[config.mk]
export PLATFORM = ihp-sg13g2
export DESIGN_NAME = pwm_duty_meter
export DESIGN_NICKNAME = d
export VERILOG_FILES = /design/src/rtl/pwm_duty_meter.sv
export SDC_FILE = /design/constraint.sdc
export NUM_CORES = 1
export LEC_CHECK = 0
export ABC_AREA = 1
export BUFFER_PORTS_ARGS = -buffer_cell sg13g2_buf_4
export CAP_MARGIN = 30
export CORE_ASPECT_RATIO = 1.5
export CORE_MARGIN = 20
export CORE_UTILIZATION = 40
export DETAILED_ROUTE_END_ITERATION = 12
export PLACE_DENSITY = 0.63
export SLEW_MARGIN = 20
export SYNTH_ARGS = -nofsm -noshare
export SYNTH_HDL_FRONTEND = slang
export SYNTH_SLANG_ARGS = --single-unit
[constraint.sdc]
create_clock -name clk -period 1.4 [get_ports clk]
set_clock_uncertainty 0.15 [all_clocks]
set_input_delay 0.07 -clock clk [delete_from_list [all_inputs] [get_ports clk]]
set_output_delay 0.07 -clock clk [all_outputs]
set_load 0.005 [all_outputs]
[src/rtl/pwm_duty_meter.sv]
// PWM receive meter: reports high time and period of pwm_in in clk cycles, flags a stuck input.
// Optional glitch filter enabled by defining PWM_METER_GLITCH_FILTER_EN.
//
//   state | meaning
//   IDLE  | counters cleared, waiting for the rise that arms a measurement
//   MEAS  | counting the current period; each rise reports and restarts
module pwm_duty_meter #(
   parameter int CNT_W   = 16,
   parameter int TIMEOUT = 50000
) (
   input  logic             clk,
   input  logic             rst_n,
   input  logic             pwm_in,
   output logic [CNT_W-1:0] high_cnt,
   output logic [CNT_W-1:0] period_cnt,
   output logic             meas_valid,
   output logic             stuck,
   output logic             stuck_lvl
);

   localparam logic IDLE = 1'b0;
   localparam logic MEAS = 1'b1;

   localparam logic [CNT_W-1:0] TO_VAL  = CNT_W'(TIMEOUT);
   localparam logic [CNT_W-1:0] CNT_ONE = CNT_W'(1);

   logic             sync1, sync2;
   logic             cur, prev, rise;
   logic             state;
   logic [CNT_W-1:0] pcnt, hcnt;

   always_ff @(posedge clk or negedge rst_n) begin
      if (!rst_n) begin
         sync1 <= 1'b0;
         sync2 <= 1'b0;
      end else begin
         sync1 <= pwm_in;
         sync2 <= sync1;
      end
   end

`ifdef PWM_METER_GLITCH_FILTER_EN
   logic [1:0] hist;
   logic       filt_q;

   // level only follows the synced input once three consecutive samples agree
   assign cur = (sync2 == hist[0] && sync2 == hist[1]) ? sync2 : filt_q;

   always_ff @(posedge clk or negedge rst_n) begin
      if (!rst_n) begin
         hist   <= 2'b00;
         filt_q <= 1'b0;
      end else begin
         hist   <= {hist[0], sync2};
         filt_q <= cur;
      end
   end
`else
   assign cur = sync2;
`endif

   always_ff @(posedge clk or negedge rst_n) begin
      if (!rst_n) prev <= 1'b0;
      else        prev <= cur;
   end

   assign rise = cur & ~prev;

   always_ff @(posedge clk or negedge rst_n) begin
      if (!rst_n) begin
         state      <= IDLE;
         pcnt       <= '0;
         hcnt       <= '0;
         high_cnt   <= '0;
         period_cnt <= '0;
         meas_valid <= 1'b0;
         stuck      <= 1'b0;
         stuck_lvl  <= 1'b0;
      end else begin
         meas_valid <= 1'b0;
         case (state)
            IDLE: begin
               if (rise) begin
                  state <= MEAS;
                  pcnt  <= CNT_ONE;
                  hcnt  <= CNT_ONE;
               end else begin
                  pcnt <= '0;
                  hcnt <= '0;
               end
            end
            default: begin
               // a rise on the timeout cycle still completes a valid period
               if (rise) begin
                  high_cnt   <= hcnt;
                  period_cnt <= pcnt;
                  meas_valid <= 1'b1;
                  stuck      <= 1'b0;
                  pcnt       <= CNT_ONE;
                  hcnt       <= CNT_ONE;
               end else if (pcnt == TO_VAL) begin
                  stuck     <= 1'b1;
                  stuck_lvl <= cur;
                  state     <= IDLE;
                  pcnt      <= '0;
                  hcnt      <= '0;
               end else begin
                  pcnt <= pcnt + CNT_ONE;
                  hcnt <= hcnt + CNT_W'(cur);
               end
            end
         endcase
      end
   end

endmodule

# After elaboration in Yosys (flattened, before gate mapping)
# Cells that the tools add are included.
# classes
addsub	2
n_eq_ne	1
muxes	14
bitwise_logic	3
n_reduce_logical	4
# op_table
cell	count
16-bit two-way mux	6
16-bit by 1-bit adder with 16-bit output	1
16-bit by 1-bit adder with 16-bit output (second input constant)	1
16-bit == test (second input constant)	1
1-bit two-way mux	8
2-bit AND reduction	2
3-bit AND reduction	1
1-bit NOT	2
2-bit nonzero test	1
1-bit AND	1
# totals
reg_bits	71
inputBits	3
output_inout_bits	35
elab_cells	35

# Longest topological paths before layout
# Gate-level depths: netlist (run 1).
# logic_depth
word_depth	4
depth_mapped	13
depth_no_buf	13

# Least setup slack after synthesis (run 1)
# No wires, ideal clock.
# synth_timing
path_type	reg-to-reg
start	register sync2, in the netlist cur
end	register hcnt[15]
setup_ps	120
arrival_time_ps	1265
required_ps	1130
path_slack_ps	-135
stages_incl_launch_ff	10
period_less_slack_ps	1535
cell_sequence	dfrbpq_1 nand2_2 nor3_2 nand4_1 nor3_2 nand4_1 nor3_2 nand3_1 nand2_1 nor2b_2
# synth_via
elab_chain_len	4
# synth_lines
item	line	source
from (decl)	27	logic sync1, sync2;
from (signal assigned)	38	sync2 <= sync1;
16-bit by 1-bit adder with 16-bit output	109	hcnt <= hcnt + CNT_W'(cur);
16-bit two-way mux	101	end else if (pcnt == TO_VAL) begin
16-bit two-way mux *	94	if (rise) begin
16-bit two-way mux *	81	case (state)
to (signal assigned)	109	
to (decl)	30	logic [CNT_W-1:0] pcnt, hcnt;
# Every way passes the cells marked *; elsewhere a longest branch is shown, timed or not.
# A chain may end at the register's enable or synchronous reset.

# Worst setup path after layout (run 1)
# layout_timing
start	register pcnt[1]
end	register pcnt[15]
# layout_via
elab_chain_len	4
# layout_lines
item	line	source
from (decl)	30	
from (signal assigned)	108	pcnt <= pcnt + CNT_ONE;
16-bit by 1-bit adder with 16-bit output or 16-bit == test (tied branches)	108, 101	
16-bit two-way mux *	101	
16-bit two-way mux *	94	
16-bit two-way mux *	81	
# Marks and branches as above.

==> results of run 1 <==
==> cell families after synthesis <==
| kind of cell | count (synthesis) | synth area share [%] |
|---|---|---|
| muxes | 14 | 4.82 |
| DFF | 71 | 65.6 |
| xor gates and xnor gates | 2 | 0.547 |
| and+or+nand+nor | 122 | 19.6 |
| buffers and inverters | 44 | 4.82 |
| AOI/OAI and AO/OA | 27 | 4.62 |
==> where the power goes <==
group          switching, µW  total [µW]  internal (µW)
Combinational            208         489            282
Sequential              64.2        3030           2970
Clock                    562        1470            911
Total                    833        4990           4160
==> synthesized netlist by cell type <==
master,n,area (µm²)
dfrbpq_1,71,3480
nor2_1,57,414
inv_1,35,191
nor3_1,24,218
a21oi_1,21,191
mux2_1,13,236
nand2_1,13,94.3
buf_1,8,58.1
o21ai_1,6,54.4
nand3_1,5,45.4
nor2_2,5,54.4
nand2_2,4,43.5
nand4_1,4,43.5
nor3_2,4,65.3
and2_1,2,18.1
nor4_1,2,21.8
xnor2_1,2,29.0
inv_2,1,7.26
mux2_2,1,20.0
nor2b_1,1,9.07
nor2b_2,1,12.7
==> metrics by stage <==
step | TNS [ps] | utilization (%)
global placement | -265 | 50.0
floorplan | -345 | -
global route | -2460 | 57.4
detailed placement | -544 | 50.0
finish | -791 | 57.4
CTS | -700 | 55.4
==> sequential cells by signal, summed over array words and instances (netlist names) <==
name / cells
state: 1
hcnt: 16
pcnt: 16
stuck: 1
high_cnt: 16
period_cnt: 16
cur: 1
meas_valid: 1
prev: 1
stuck_lvl: 1
sync1: 1
==> worst max-delay path, cell delays in order (launching register included) <==
cell and delay, ps:
dfrbpq_2 190, nand3_1 120, nor2_2 90, nand2_2 60
nor2_2 70, nand2_2 60, nor2_2 70, nand2_2 60
nor2_2 60, nand3_1 120, nor3_2 130, and2_1 140
nor2_2 40, nor2_2 60
==> worst max path at each step <==
stage / to / slack, ps / start
after floorplan: pcnt[15]$_DFF_PN0_ / -110 / pcnt[0]$_DFF_PN0_
after global placement: hcnt[15]$_DFF_PN0_ / -70 / hcnt[2]$_DFF_PN0_
after detailed placement: hcnt[15]$_DFF_PN0_ / -130 / hcnt[0]$_DFF_PN0_
after CTS: pcnt[15]$_DFF_PN0_ / -100 / pcnt[1]$_DFF_PN0_
after global routing: hcnt[15]$_DFF_PN0_ / -260 / hcnt[0]$_DFF_PN0_
final: pcnt[15]$_DFF_PN0_ / -140 / pcnt[1]$_DFF_PN0_
==> final cells by class <==
| cell class | instances | area (µm²) | area share (%) |
|---|---|---|---|
| Sequential cell | 71 | 3490 | 47.7 |
| Multi-Input combinational cell | 165 | 1720 | 23.5 |
| Timing Repair Buffer | 128 | 1420 | 19.4 |
| Clock buffer | 21 | 421 | 5.76 |
| Inverter | 36 | 216 | 2.96 |
| Clock inverter | 9 | 49.0 | 0.670 |
==> repair_timing <==
| action | 4_1_cts | 5_1_grt |
|---|---|---|
| setup endpoints to repair | 23 | 37 |
| setup buffers | 19 | 19 |
| hold buffers | 2 | 0 |
| gates resized for setup | 10 | 43 |
| pin swaps | 6 | 15 |
| endpoints found under the hold margin | 15 | 0 |
==> metal layers <==
metal   track usage, %  part of all wire (%)  wire, µm
Metal5               0                     0         0
Metal4               0                   1.6       147
Metal3            7.84                    37      3530
Metal2            15.4                    61      5780
==> cells in the final DEF (no fill, tap or decap) <==
master and n:
nor2_1 46, nor2_2 16, inv_4 1, buf_8 26, mux2_2 1, nor2b_2 2, xnor2_1 2, nand2_2 6
buf_1 68, mux2_1 13, o21ai_1 6, buf_4 40, inv_2 8, dfrbpq_2 4, nor4_2 1, nand4_1 4
nor4_1 1, dfrbpq_1 67, nand2_1 11, inv_1 36, nand3_1 5, dlygate4sd3_1 2, and2_1 2, buf_2 13
nor3_2 16, nor3_1 12, a21oi_1 21
==> qor.yml, run 1 <==
synth_seq_cells: 71
antenna_found_initial: 0
synthesis.area_um2: 5300
diodes: 0
clkSinkCount: 71
detail_route.wl_per_cell_um: 22.0
via_per_inst: 5.43
ir_drop_mv: 4.81
holdPathStages: 0
r2r-end: "pcnt[15]$_DFF_PN0_"
cts_tree: "built"
worst-r2r-cell-count: 13
rrSetupSlack_ps: -140
rows: 36
synth_cell_type_count: 21
core_area_um2: 12700
grt_max_degree: 17
clk_latency_ps: 330
dpl_cell_area_um2: 6360
ys_warn_count: 1
dr_total_vias: 2333
nets: 422
layout-drive-gt1-share_pct: 31.2
r2r-start: "pcnt[1]$_DFF_PN0_"
cts.reportedPaths.clkPinSlew_ps: 30
hold_start: "sync1$_DFF_PN0_"
end_kind: "flop"
startpoint_type: "flop"
p_leak_uw: 0.395
fmax_mhz: 648
power_density_nw_per_um2: 684
ys_seq_area_share_pct: 65.6
num_tap_cells: 0
drt_wl_total_um: 9460
ant_nets: 0
rsz0062_at_grt: "true"
dp.cells: 375
grt_usage_pct: 5.60
grt_first_pass_wirelength_um: 15000
worstSetupPathType: "flop to flop"
syn_nets: 283
drc: 0
port_buffers: 37
final_area_um2: 7310
crit_required_ps: 1460
status: "finished, violations left"
die_x_um: 134
fin_cells: 430
avgSynthCellArea_um2: 18.9
setup_viol: 10
hold_ws_ps: 55.1
initial_core_util_pct: 41.6
dp_hpwl_um: 6910
hold_viol_final: 0
period_share_pct: 110
cts_htree_levels: 4
grt_pass1_vias: 2403
final.fill_count: 659
violations: "fanout limit, setup timing"
setup_ws_ps: -143
hp-class: "flop to flop"
worstPathArrival_ps: 1610
die_h_um: 181
finalCriticalPeriod_ps: 1540
cts_root_buffer: "buf_4"
drv_cap: 0
overflow: 0
maxSlewHeadroom_pct: 91.2
clockBufferDepth: 2
first_pass_iters: 4
slew_viol_final: 0
hold_end: "cur$_DFF_PN0_"
crit_fanout: 4
tightest_slew_ps: 221
cts_made_buffers: 17
drt_iter0_drc: 111
pre_cts_slack_ps: -135
areaGrowthSynthToFinish_pct: 37.8
pin_count: 38
fp.dieArea_um2: 24300
power.total_uw: 4990
drv_fanout: 1
finalWeightedCongestion: 0.477
syn_inst: 280
Note: power is estimated with default switching activity, not from simulation.
==> run 2: changes to the inputs <==
--- a/config.mk
+++ b/config.mk
@@ -10,9 +10,9 @@
 export CAP_MARGIN = 30
 export CORE_ASPECT_RATIO = 1.5
 export CORE_MARGIN = 20
-export CORE_UTILIZATION = 40
+export CORE_UTILIZATION = 50
 export DETAILED_ROUTE_END_ITERATION = 12
-export PLACE_DENSITY = 0.63
+export PLACE_DENSITY = 0.76
 export SLEW_MARGIN = 20
 export SYNTH_ARGS = -nofsm -noshare
 export SYNTH_HDL_FRONTEND = slang
==> qor.yml, run 2 (same netlist as run 1, synthesis figures left out) <==
status: "finished, violations left"
violations: "fanout limit, setup timing"
startpoint_type: "flop"
core_area_um2: 10100  # -21%
power.total_uw: 5000  # +0.19%
pre_cts_slack_ps: -184  # -49.4 ps
pin_count: 38  # unchanged
grt_first_pass_wirelength_um: 14700  # -2.3%
hold_start: "pwm_in"
cts_tree: "built"
setup_ws_ps: -151  # -8.50 ps
final_area_um2: 7160  # -2.0%
final_cell_mix: "dfrbpq_1, buf_1, nor2_1"
grt_usage_pct: 6.43  # +0.83 points
slew_viol_final: 0  # unchanged
finalCriticalPeriod_ps: 1550  # +8.50 ps
end_kind: "flop"
grt_pass1_vias: 2276  # -5.3%
fmax_mhz: 645  # -0.55%
ant_nets: 0  # unchanged
regArea_um2: 3490  # unchanged
power_density_nw_per_um2: 699  # +2.2%
rrSetupSlack_ps: -150  # about the same
setup_viol: 28  # +18
clockBufferDepth: 2  # unchanged
clkSinkCount: 71  # unchanged
tightest_slew_ps: 219  # -1.63 ps
diodes: 0  # unchanged
hold_end: "sync1$_DFF_PN0_"
drc: 0  # unchanged
detail_route.wl_per_cell_um: 22.2  # +0.83%
layout-drive-gt1-share_pct: 27.6  # -3.6 points
r2r-end: "pcnt[14]$_DFF_PN0_"
drv_cap: 0  # unchanged
hp-class: "input pin to flop"
num_tap_cells: 0  # unchanged
finalWeightedCongestion: 0.479  # +0.38%
via_per_inst: 5.48  # +1.1%
cts_root_buffer: "buf_4"
multi_input_area_um2: 1650  # -4.0%
period_share_pct: 111  # +0.61 points
p_seq_share_pct: 60.6  # about the same
cts.reportedPaths.clkPinSlew_ps: 30  # about the same
cts_htree_levels: 4  # unchanged
dpl_cell_area_um2: 6380  # +0.20%
die_x_um: 124  # -7.4%
hold_ws_ps: 50.9  # -4.14 ps
drt_iter0_drc: 77  # -31%
initial_core_util_pct: 52.5  # +11 points
pwr-share-comb_pct: 9.8  # about the same
cts_made_buffers: 17  # unchanged
maxSlewHeadroom_pct: 91.3  # about the same
crit_fanout: 3  # -1
dr_total_vias: 2309  # -1.0%
nets: 412  # -2.4%
hold_viol_final: 0  # unchanged
die_h_um: 166  # -8.2%
worstPathArrival_ps: 1610  # about the same
port_buffers: 37  # unchanged
r2r-start: "pcnt[0]$_DFF_PN0_"
p_clk_share_pct: 29.6  # about the same
p_switching_uw: 836  # +0.38%
drt_wl_total_um: 9340  # -1.3%
switching_share_pct: 16.7  # +0.032 points
p_leak_uw: 0.241  # -39%
areaGrowthSynthToFinish_pct: 35.0
layout_commonest_cell: "dfrbpq_1"
worstSetupPathType: "flop to flop"
drv_fanout: 1  # unchanged
rows: 32  # -11%
clk_latency_ps: 330  # about the same
dp_hpwl_um: 6840  # -0.88%
worst-r2r-cell-count: 13  # unchanged
antenna_found_initial: 0  # unchanged
rsz0062_at_grt: "true"
ir_drop_mv: 4.31  # -10%
grt_max_degree: 17  # unchanged
intPower_uw: 4170  # +0.16%
first_pass_iters: 6  # +2
holdPathStages: 2  # +2
crit_required_ps: 1460  # about the same
overflow: 0  # unchanged
fp.dieArea_um2: 20600  # -15%
final.fill_count: 445  # -32%
[run 2: cell types whose count changed in the layout (fill, tap and decap cells not counted), moves of 3 or more]
| cell | change |
|---|---|
| inv_1 | +3 |
| nor3_1 | +9 |
| buf_2 | -3 |
| buf_1 | -4 |
| inv_2 | -3 |
| nor3_2 | -9 |
[run 2: metrics by stage]
step	std cells	TNS, ps	util, %
4_1_cts	418	-1080	69.9
3_5_place_dp	373	-2450	63.1
6_report	421	-1570	70.9
3_3_place_gp	373	-1270	63.1
2_1_floorplan	280	-345	-
5_1_grt	421	-4910	70.9
[run 2: final cells by class]
cell class / count / area share (%)
repair buffers: 118 / 18.7
clock inverters: 9 / 0.684
inverters: 36 / 2.94
clock buffers: 22 / 5.98
flip-flops and latches: 71 / 48.7
multi-input cells: 165 / 23.0
[run 2: routing by layer]
layer	wire, µm	vias to the layer above	track usage, %
Metal4	91	0	0
Metal3	3330	29	8.30
Metal5	0	-	0
Metal1	-	1240	-
Metal2	5910	1040	18.7
[run 2: worst max-delay path, stage by stage, from the launching register on]
cell	delay, ps
dfrbpq_2	190
nand3_1	120
nor2_2	90
nand2_2	60
nor2_2	70
nand2_2	70
nor2_2	70
nand2_2	60
nor2_2	60
nand3_1	110
nor3_2	140
buf_1	110
o21ai_1	60
nor2_1	60
[run 2: how the worst max path moves through the flow]
stage	startpoint	endpoint	slack, ps
after floorplan	pcnt[0]$_DFF_PN0_	pcnt[15]$_DFF_PN0_	-110
after global placement	pcnt[0]$_DFF_PN0_	pcnt[15]$_DFF_PN0_	-90
after detailed placement	pcnt[0]$_DFF_PN0_	pcnt[15]$_DFF_PN0_	-180
after CTS	pcnt[0]$_DFF_PN0_	pcnt[14]$_DFF_PN0_	-150
after global routing	pcnt[1]$_DFF_PN0_	stuck$_DFFE_PN0P_	-260
final	pcnt[0]$_DFF_PN0_	pcnt[14]$_DFF_PN0_	-150
[run 2: power groups by stage]
stage | Sequential [µW] | Combinational, µW | Clock (µW)
3_5_place_dp | 3060 | 458 | 0
6_report | 3030 | 492 | 1480
5_1_grt | 3050 | 547 | 1590
3_3_place_gp | 3050 | 450 | 0
2_1_floorplan | 3060 | 153 | 0
4_1_cts | 3030 | 482 | 1500
[run 2: repair_timing]
| action | CTS | global route |
|---|---|---|
| setup endpoints to repair | 29 | 33 |
| setup buffers | 13 | 3 |
| endpoints found under the hold margin | 12 | 0 |
| resized for setup | 15 | 18 |
| pin swaps | 10 | 14 |
| cloned | 0 | 0 |
| hold buffers | 2 | 0 |
==> run 3: changes to the inputs <==
--- a/config.mk
+++ b/config.mk
@@ -10,9 +10,9 @@
 export CAP_MARGIN = 30
 export CORE_ASPECT_RATIO = 1.5
 export CORE_MARGIN = 20
-export CORE_UTILIZATION = 50
+export CORE_UTILIZATION = 51
 export DETAILED_ROUTE_END_ITERATION = 12
-export PLACE_DENSITY = 0.76
+export PLACE_DENSITY = 0.77
 export SLEW_MARGIN = 20
 export SYNTH_ARGS = -nofsm -noshare
 export SYNTH_HDL_FRONTEND = slang
==> qor.yml, run 3 (same netlist as run 1, synthesis figures left out) <==
status: "finished, violations left"
violations: "fanout limit, setup timing"
power.total_uw: 5070  # +1.4%
rrSetupSlack_ps: -160  # about the same
diodes: 0  # unchanged
die_h_um: 165  # -0.75%
worstPathArrival_ps: 1620  # about the same
setup_ws_ps: -158  # -6.39 ps
worst-r2r-cell-count: 13  # unchanged
core_area_um2: 10000  # -0.58%
grt_pass1_vias: 2466  # +8.3%
initial_core_util_pct: 52.8  # +0.30 points
wl_metal3_um: 3800  # +14%
grt_first_pass_wirelength_um: 16400  # +12%
cts_htree_levels: 4  # unchanged
drv_cap: 0  # unchanged
grt_usage_pct: 7.55  # +1.1 points
drv_fanout: 1  # unchanged
finalWeightedCongestion: 0.512  # +7.0%
via_per_inst: 5.69  # +3.8%
holdPathStages: 0  # -2
finalCriticalPeriod_ps: 1560  # +6.39 ps
p_switching_uw: 878  # +4.9%
r2r-end: "pcnt[14]$_DFF_PN0_"
cts_root_buffer: "buf_4"
path_cells: "nand3_1, nor2_2, nand2_2, nor2_2, nand2_2, nor2_2, nand2_2, nor2_2, nand3_1, nor3_2, buf_1, o21ai_1, nor2_1"
drc: 0  # unchanged
power_density_nw_per_um2: 699  # about the same
slew_viol_final: 0  # unchanged
final_cell_mix: "buf_1, dfrbpq_1, nor2_1"
first_pass_iters: 4  # -2
fp.dieArea_um2: 20300  # -1.4%
hold_end: "cur$_DFF_PN0_"
cp_slowest_cell: "dfrbpq_2"
fmax_mhz: 642  # -0.41%
fin_cells: 438  # +4.0%
ir_drop_mv: 7.21  # +67%
grt_max_degree: 17  # unchanged
setup_viol: 28  # unchanged
tightest_slew_ps: 240  # +20.9 ps
clkSinkCount: 71  # unchanged
rsz0062_at_grt: "true"
cts.reportedPaths.clkPinSlew_ps: 30  # about the same
critPathBufInv: 1  # unchanged
clk_latency_ps: 340  # about the same
maxSlewHeadroom_pct: 90.4  # -0.83 points
startpoint_type: "flop"
nets: 428  # +3.9%
r2r-start: "pcnt[0]$_DFF_PN0_"
cts_made_buffers: 17  # unchanged
cpPeakStageDelay_ps: 190  # about the same
dr_total_vias: 2493  # +8.0%
pwr-share-comb_pct: 10.6  # +0.8 points
overflow: 0  # unchanged
hold_ws_ps: 51.0  # +0.108 ps
hold_start: "sync1$_DFF_PN0_"
drt_iter0_drc: 223  # +190%
ant_nets: 0  # unchanged
rows: 32  # unchanged
dpl_cell_area_um2: 6310  # -1.0%
metal2_length_um: 6180  # +4.4%
crit_required_ps: 1470  # about the same
dp_hpwl_um: 7100  # +3.7%
cp_common_cell: "nor2_2"
worstSetupPathType: "flop to flop"
end_kind: "flop"
crit_family: "simple AND/OR/NAND/NOR gates"
hp-class: "flop to flop"
antenna_found_initial: 0  # unchanged
detail_route.wl_per_cell_um: 24.0  # +8.0%
num_tap_cells: 0  # unchanged
final.fill_count: 416  # -6.5%
cts_tree: "built"
port_buffers: 37  # unchanged
switching_share_pct: 17.3  # +0.59 points
die_x_um: 123  # -0.67%
clockBufferDepth: 2  # unchanged
period_share_pct: 111  # +0.46 points
crit_fanout: 4  # +1
pin_count: 38  # unchanged
areaGrowthSynthToFinish_pct: 36.9
intPower_uw: 4190  # +0.65%
p_clk_share_pct: 29.5  # about the same
p_seq_share_pct: 59.9  # -0.7 points
dr_wl_metal4_um: 519  # +470%
cp_num_cells: 13  # unchanged
layout-drive-gt1-share_pct: 26.9  # -0.61 points
drt_wl_total_um: 10500  # +12%
p_leak_uw: 0.237  # -1.8%
hold_viol_final: 0  # unchanged
final_area_um2: 7260  # +1.4%
dp.cells: 374  # +0.27%
layout_commonest_cell: "buf_1"
==> run 3: how the worst max path moves through the flow <==
stage / start / end / slack (ps)
floorplan: pcnt[0]$_DFF_PN0_ / pcnt[15]$_DFF_PN0_ / -110
global placement: hcnt[0]$_DFF_PN0_ / hcnt[15]$_DFF_PN0_ / -80
detailed placement: hcnt[0]$_DFF_PN0_ / hcnt[15]$_DFF_PN0_ / -130
CTS: pcnt[1]$_DFF_PN0_ / pcnt[15]$_DFF_PN0_ / -120
global route: pcnt[2]$_DFF_PN0_ / pcnt[14]$_DFF_PN0_ / -230
finish: pcnt[0]$_DFF_PN0_ / pcnt[14]$_DFF_PN0_ / -160
==> run 3: per-stage QoR <==
stage	util (%)	setup TNS, ps	worst slack (ps)
2_1_floorplan	-	-345	-109
3_3_place_gp	62.8	-552	-78.1
3_5_place_dp	62.8	-1280	-133
4_1_cts	71.7	-753	-118
5_1_grt	72.3	-3650	-227
6_report	72.3	-1270	-158
==> run 3: cell type report <==
type                       instances  area (µm²)  area share, %
clock buffer                      23         435           6.00
clock inverter                     9        49.0          0.675
inverter                          36         210           2.90
multi-input combinational        165        1650           22.8
sequential                        71        3490           48.0
timing repair buffer             134        1420           19.6
==> run 3: routing by layer <==
metal | GRT usage, % | share of wire (%) | vias to the layer above
Metal5 | 0 | 0 | -
Metal4 | 0 | 4.9 | 0
Metal3 | 9.44 | 36 | 84
Metal2 | 22.8 | 59 | 1142
Metal1 | - | - | 1267
==> run 3: timing repair <==
action | 4_1_cts | 5_1_grt
pin swaps | 14 | 10
resized for setup | 28 | 18
endpoints found under the setup margin | 28 | 48
setup buffers | 37 | 8
hold buffers | 2 | 0
hold endpoints to repair | 13 | 0
==> run 3: power by group through the flow <==
stage	registers [µW]	logic [µW]	clock network, µW
final	3040	538	1500
after global routing	3050	592	1610
after CTS	3030	513	1510
after detailed placement	3060	453	0
after global placement	3050	437	0
after floorplan	3060	153	0
